[src/rtl/univ_shift_reg.sv]
// univ_shift_reg: WIDTH-bit universal shift register.
//
// This block combines the SISO, SIPO, PISO and PIPO register styles in one
// register. The mode input selects the operation on each enabled clock edge:
// hold, logical shift left or right, rotate left or right, arithmetic shift
// right, parallel load or clear.
//
// A shift counter counts the shift and rotate ops that have happened since
// the last load, clear or wrap. It emits a one-cycle word_done pulse after
// every WIDTH-th shift, which framing logic in serializers and deserializers
// can use.
//
// Ports:
//   clk        rising-edge clock
//   reset_n    asynchronous active-low reset (p_out=RESET_VAL, counter cleared)
//   en         operation enable; low freezes p_out and bit_cnt
//   mode       operation select (see mode_e)
//   p_in       parallel load data
//   s_in_r     serial bit entering at bit 0 on shift left
//   s_in_l     serial bit entering at bit WIDTH-1 on logical shift right
//   p_out      register contents
//   s_out_msb  p_out[WIDTH-1]
//   s_out_lsb  p_out[0]
//   bit_cnt    shift ops since the last load, clear or wrap
//   word_done  registered pulse, high the cycle after the WIDTH-th shift
module univ_shift_reg #(
  parameter int                 WIDTH     = 8,
  parameter logic [WIDTH-1:0]   RESET_VAL = '0,
  parameter int                 CW        = $clog2(WIDTH)
) (
  input  logic             clk,
  input  logic             reset_n,
  input  logic             en,
  input  logic [2:0]       mode,
  input  logic [WIDTH-1:0] p_in,
  input  logic             s_in_r,
  input  logic             s_in_l,
  output logic [WIDTH-1:0] p_out,
  output logic             s_out_msb,
  output logic             s_out_lsb,
  output logic [CW-1:0]    bit_cnt,
  output logic             word_done
);

  typedef enum logic [2:0] {
    MODE_HOLD  = 3'b000,
    MODE_SHL   = 3'b001,
    MODE_SHR   = 3'b010,
    MODE_LOAD  = 3'b011,
    MODE_ROTL  = 3'b100,
    MODE_ROTR  = 3'b101,
    MODE_ASR   = 3'b110,
    MODE_CLEAR = 3'b111
  } mode_e;

  localparam logic [CW-1:0] CNT_MAX = CW'(WIDTH - 1);

  logic [WIDTH-1:0] reg_nxt;
  logic             is_shift;
  logic             is_restart;

  // Arithmetic shift right done as a signed shift so the sign bit replicates.
  function automatic logic [WIDTH-1:0] asr1(input logic [WIDTH-1:0] val);
    logic signed [WIDTH-1:0] sval;
    sval = val;
    return sval >>> 1;
  endfunction

  always_comb begin
    reg_nxt    = p_out;
    is_shift   = 1'b0;
    is_restart = 1'b0;
    case (mode)
      MODE_HOLD:  reg_nxt = p_out;
      MODE_SHL: begin
        reg_nxt  = {p_out[WIDTH-2:0], s_in_r};
        is_shift = 1'b1;
      end
      MODE_SHR: begin
        reg_nxt  = {s_in_l, p_out[WIDTH-1:1]};
        is_shift = 1'b1;
      end
      MODE_LOAD: begin
        reg_nxt    = p_in;
        is_restart = 1'b1;
      end
      MODE_ROTL: begin
        reg_nxt  = {p_out[WIDTH-2:0], p_out[WIDTH-1]};
        is_shift = 1'b1;
      end
      MODE_ROTR: begin
        reg_nxt  = {p_out[0], p_out[WIDTH-1:1]};
        is_shift = 1'b1;
      end
      MODE_ASR: begin
        reg_nxt  = asr1(p_out);
        is_shift = 1'b1;
      end
      MODE_CLEAR: begin
        reg_nxt    = '0;
        is_restart = 1'b1;
      end
      default: reg_nxt = p_out;
    endcase
  end

  // Register and framing counter. word_done defaults low so it can only be a
  // single-cycle pulse. A wrapping shift re-arms it on back-to-back words.
  always_ff @(posedge clk or negedge reset_n) begin
    if (!reset_n) begin
      p_out     <= RESET_VAL;
      bit_cnt   <= '0;
      word_done <= 1'b0;
    end else begin
      word_done <= 1'b0;
      if (en) begin
        p_out <= reg_nxt;
        if (is_restart) begin
          bit_cnt <= '0;
        end else if (is_shift) begin
          if (bit_cnt == CNT_MAX) begin
            bit_cnt   <= '0;
            word_done <= 1'b1;
          end else begin
            bit_cnt <= bit_cnt + CW'(1);
          end
        end
      end
    end
  end

  assign s_out_msb = p_out[WIDTH-1];
  assign s_out_lsb = p_out[0];

endmodule

[config.mk]
export PLATFORM = asap7
export DESIGN_NAME = univ_shift_reg
export DESIGN_NICKNAME = d
export VERILOG_FILES = /design/src/rtl/univ_shift_reg.sv
export SDC_FILE = /design/constraint.sdc
export NUM_CORES = 1
export LEC_CHECK = 0
export BUFFER_PORTS_ARGS = -buffer_cell BUFx2_ASAP7_75t_R
export CAP_MARGIN = 20
export CORE_MARGIN = 2
export CORE_UTILIZATION = 44
export CORNER = TC
export CTS_BUF_LIST = BUFx8_ASAP7_75t_R
export CTS_CLUSTER_SIZE = 28
export DETAILED_ROUTE_END_ITERATION = 8
export MAX_ROUTING_LAYER = M5
export PLACE_DENSITY = 0.69
export SLEW_MARGIN = 20
export SYNTH_ARGS = -nofsm -noshare
export SYNTH_HDL_FRONTEND = slang
export SYNTH_SLANG_ARGS = --single-unit
[constraint.sdc]
# times in ps, capacitances in fF
create_clock -name clk -period 230 [get_ports clk]
set_input_delay 11.5 -clock clk [delete_from_list [all_inputs] [get_ports clk]]
set_output_delay 11.5 -clock clk [all_outputs]
set_load 1 [all_outputs]
==> results.md <==
- XOR/XNOR Fraction of Synth Area: 2.24%
- Adder and majority gate portion of the synthesized area: 3.51%
- Post-cts resize count: 0
- Final worst-path cycle share: 85.1%
- CTS Hold Bufs: 2
- Pleak: 12.5 nW
- Die Wd: 9.83 microns
- Simple-Gate Fraction of Synth Area: 32.9%
- Clock Tree Buf Depth: 2
- Crit. End Element: register
- Compound-gate portion of the synthesized area: 15.7%
- Critical Path RT: 253 ps
- Crit path buffers/inverters: 0
- Final TNS setup: 0 ps
- RR Startpoint: p_out[3]$_DFFE_PN0P_
- Post-synthesis register bit count: 12
- Num ports: 30
- Syn avg cell area: 0.122 sq um
- Antenna diode count: 0
- Clk slew on worst S/H paths: 12 ps
- RSZ-0062 raised after global routing: no
- Vias: 1256
- Fin cells: 202
- Core area: 30.9 sq um
- Largest family of logic cells by synthesized area: simple AND/OR/NAND/NOR gates
- CTS tree: built
- M4 Wirelength: 31 microns
- Synthesized instance count: 122
- Outcome: finished, final reports clean
- Fin area: 18.8 sq um
- Power after layout: 0.257 mW
- Startpoint types: register
- Uppermost layer routed: M5
- Slowest CP cell: DFFASRHQNx1
- Post-CTS Setup Bufs: 0
- Yosys Warn Count: 1
- Layout area overhead: 25.8%
- Critical Path Fanout Max: 5
- Final Max Tran Viols: 0
- Setup violators final: 0
- Post-synth cell types: 31
- Total grt overflow: 0
- Root buf cell: BUFx8
- Crit-path leading delay family: flip-flops
- Fin. Hold Viols: 0
- Routed wire per std cell: 1.65 microns
- GPL Wtd Cong: 0.514
- Fraction of registers with async set or reset after synthesis: 100%
- M3 WL: 152 microns
- Die area: 96.6 sq um
- Min-Delay Path Class: in -> async
- CP Class: reg -> reg
- GRT Overall Usage: 5.44%
- Fin util: 60.8%
- Starting Density: 48.3%
- Worst skew pair latency: 43 ps
- FF-to-FF setup slack: 34 ps
- WHS: 1.38 ps
- VDD IR max: 0.00872 V
- Via count of the first global-routing pass: 1151
- M2 WL: 126 microns
- Slowest stage delay, CP: 78 ps
- Critical-path cell list: OR4x1 > OA211x2 > AOI22x1
- Vias per inst: 6.22
- Seq/Total Area, Yosys: 30.4%
- CTS Buf Count: 3
- Pwr dens: 13700 nW/um^2
- # port buffers: 29
- Worst r2r dst: p_out[2]$_DFFE_PN0P_
- Drt pass-1 iters: 4
- R2R cell count: 3
- Worst setup margin: 34.2 ps
- Post-DP HPWL: 260 microns
- Number of max-cap violations: 0
- Placed Cells incl. Taps: 196
- H-tree levels: 1
- Initial DRC Count: 33
- Share of layout cells above drive strength 1: 40.1%
- Largest net degree at the start of global routing: 16
- Mapped cell area: 14.9 sq um
- Worst EP arrival: 219 ps
- Worst Max-Slew Pin Slew: 68.2 ps
- # DRC: 0
- Placed Area: 17.9 sq um
- First-pass GRT wire length: 532 microns
- Routed Antenna Nets: 0
- Min cycle time layout: 196 ps
- Max Freq: 5.11 GHz
- Chip height: 9.83 microns
- CTS Sinks: 12
- Rel. slew slack: 78.7%
- Top FF cell, synth: DFFASRHQNx1
- Row cnt: 20
- Final WL: 334 microns
- Final nets: 179
- Final Skew: 1.25 ps
- Pre-CTS setup slack: 14.3 ps
## where the power goes
group	leakage (nW)	total (mW)	internal, mW	switching, mW
combinational	9.43	0.0864	0.0457	0.0407
clock	0.955	0.0817	0.0586	0.0231
sequential	2.12	0.0891	0.0701	0.0190
total	12.5	0.257	0.174	0.0827
## sequential cells by signal, summed over array words and instances (netlist names)
register / cells
bit_cnt: 3
word_done: 1
p_out: 8
## cells in the mapped netlist (3+ instances only)
master / count / area share [%]
AND5x1: 3 / 2.3
BUFx2: 4 / 2.0
OR4x1: 9 / 6.1
OR2x2: 6 / 3.5
OA211x2: 3 / 2.3
AND3x1: 3 / 1.8
AOI21x1: 5 / 3.9
AND4x1: 3 / 2.0
INVx1: 23 / 6.7
AOI22x1: 4 / 3.9
DFFASRHQNx1: 12 / 30
BUFx6f: 5 / 4.9
MAJx2: 4 / 3.5
OR3x1: 16 / 9.4
## how the worst max path moves through the flow
| stage | startpoint | to | slack (ps) | cells after the start |
|---|---|---|---|---|
| after floorplan | p_out[3]$_DFFE_PN0P_ | p_out[2]$_DFFE_PN0P_ | 39 | 3 |
| after global placement | mode[0] | p_out[2]$_DFFE_PN0P_ | 18 | 5 |
| after detailed placement | mode[0] | p_out[2]$_DFFE_PN0P_ | 14 | 5 |
| after CTS | p_out[3]$_DFFE_PN0P_ | p_out[2]$_DFFE_PN0P_ | 35 | 3 |
| after global routing | p_out[3]$_DFFE_PN0P_ | p_out[2]$_DFFE_PN0P_ | 32 | 3 |
| final | p_out[3]$_DFFE_PN0P_ | p_out[2]$_DFFE_PN0P_ | 34 | 3 |
## area by class of cell
cell class                 count  area, sq um
multi-input combinational     74         8.12
fill                         170         12.1
tie                           12        0.525
tap                           40         1.17
sequential                    12         4.55
inverter                      25         1.12
clock buffer                   4        0.700
timing repair buffer          35         2.61
## routing by layer
metal  up-vias  track usage, %
M2         670            8.99
M4          21            1.98
M1         484               -
M7           -               -
M5           0            2.52
M6           0               -
M3          81            7.21
## placed cells by master (no fill, tap or decap)
master	n
AOI21x1	5
XNOR2x1	1
OR3x1	16
AOI22x1	4
NAND2x2	2
DFFASRHQNx1	12
OR3x2	1
AND3x1	3
OAI21x1	2
NOR2x1	1
TIEHIx1	12
NAND2x1	1
MAJx2	4
OR2x2	6
OR4x2	1
INVx1	23
AND5x2	1
OA31x2	1
OA21x2	1
XOR2x2	1
BUFx8	4
BUFx3	4
OA211x2	3
INVx2	2
BUFx2	31
AO21x2	1
AND4x1	3
AND2x2	2
AND5x1	3
AO21x1	2
OR4x1	9
## cells by family after synthesis
family          count (synthesis)
fa+ha+maj                       4
simple gates                   49
compound gates                 19
other cells                     1
buf+inv                        35
xor+xnor                        2
flops                          12
## worst min-delay path, stage by stage
cell   delay [ps]
BUFx2          13
BUFx2          15
BUFx2          34
Power figures use the tool's default switching activity.
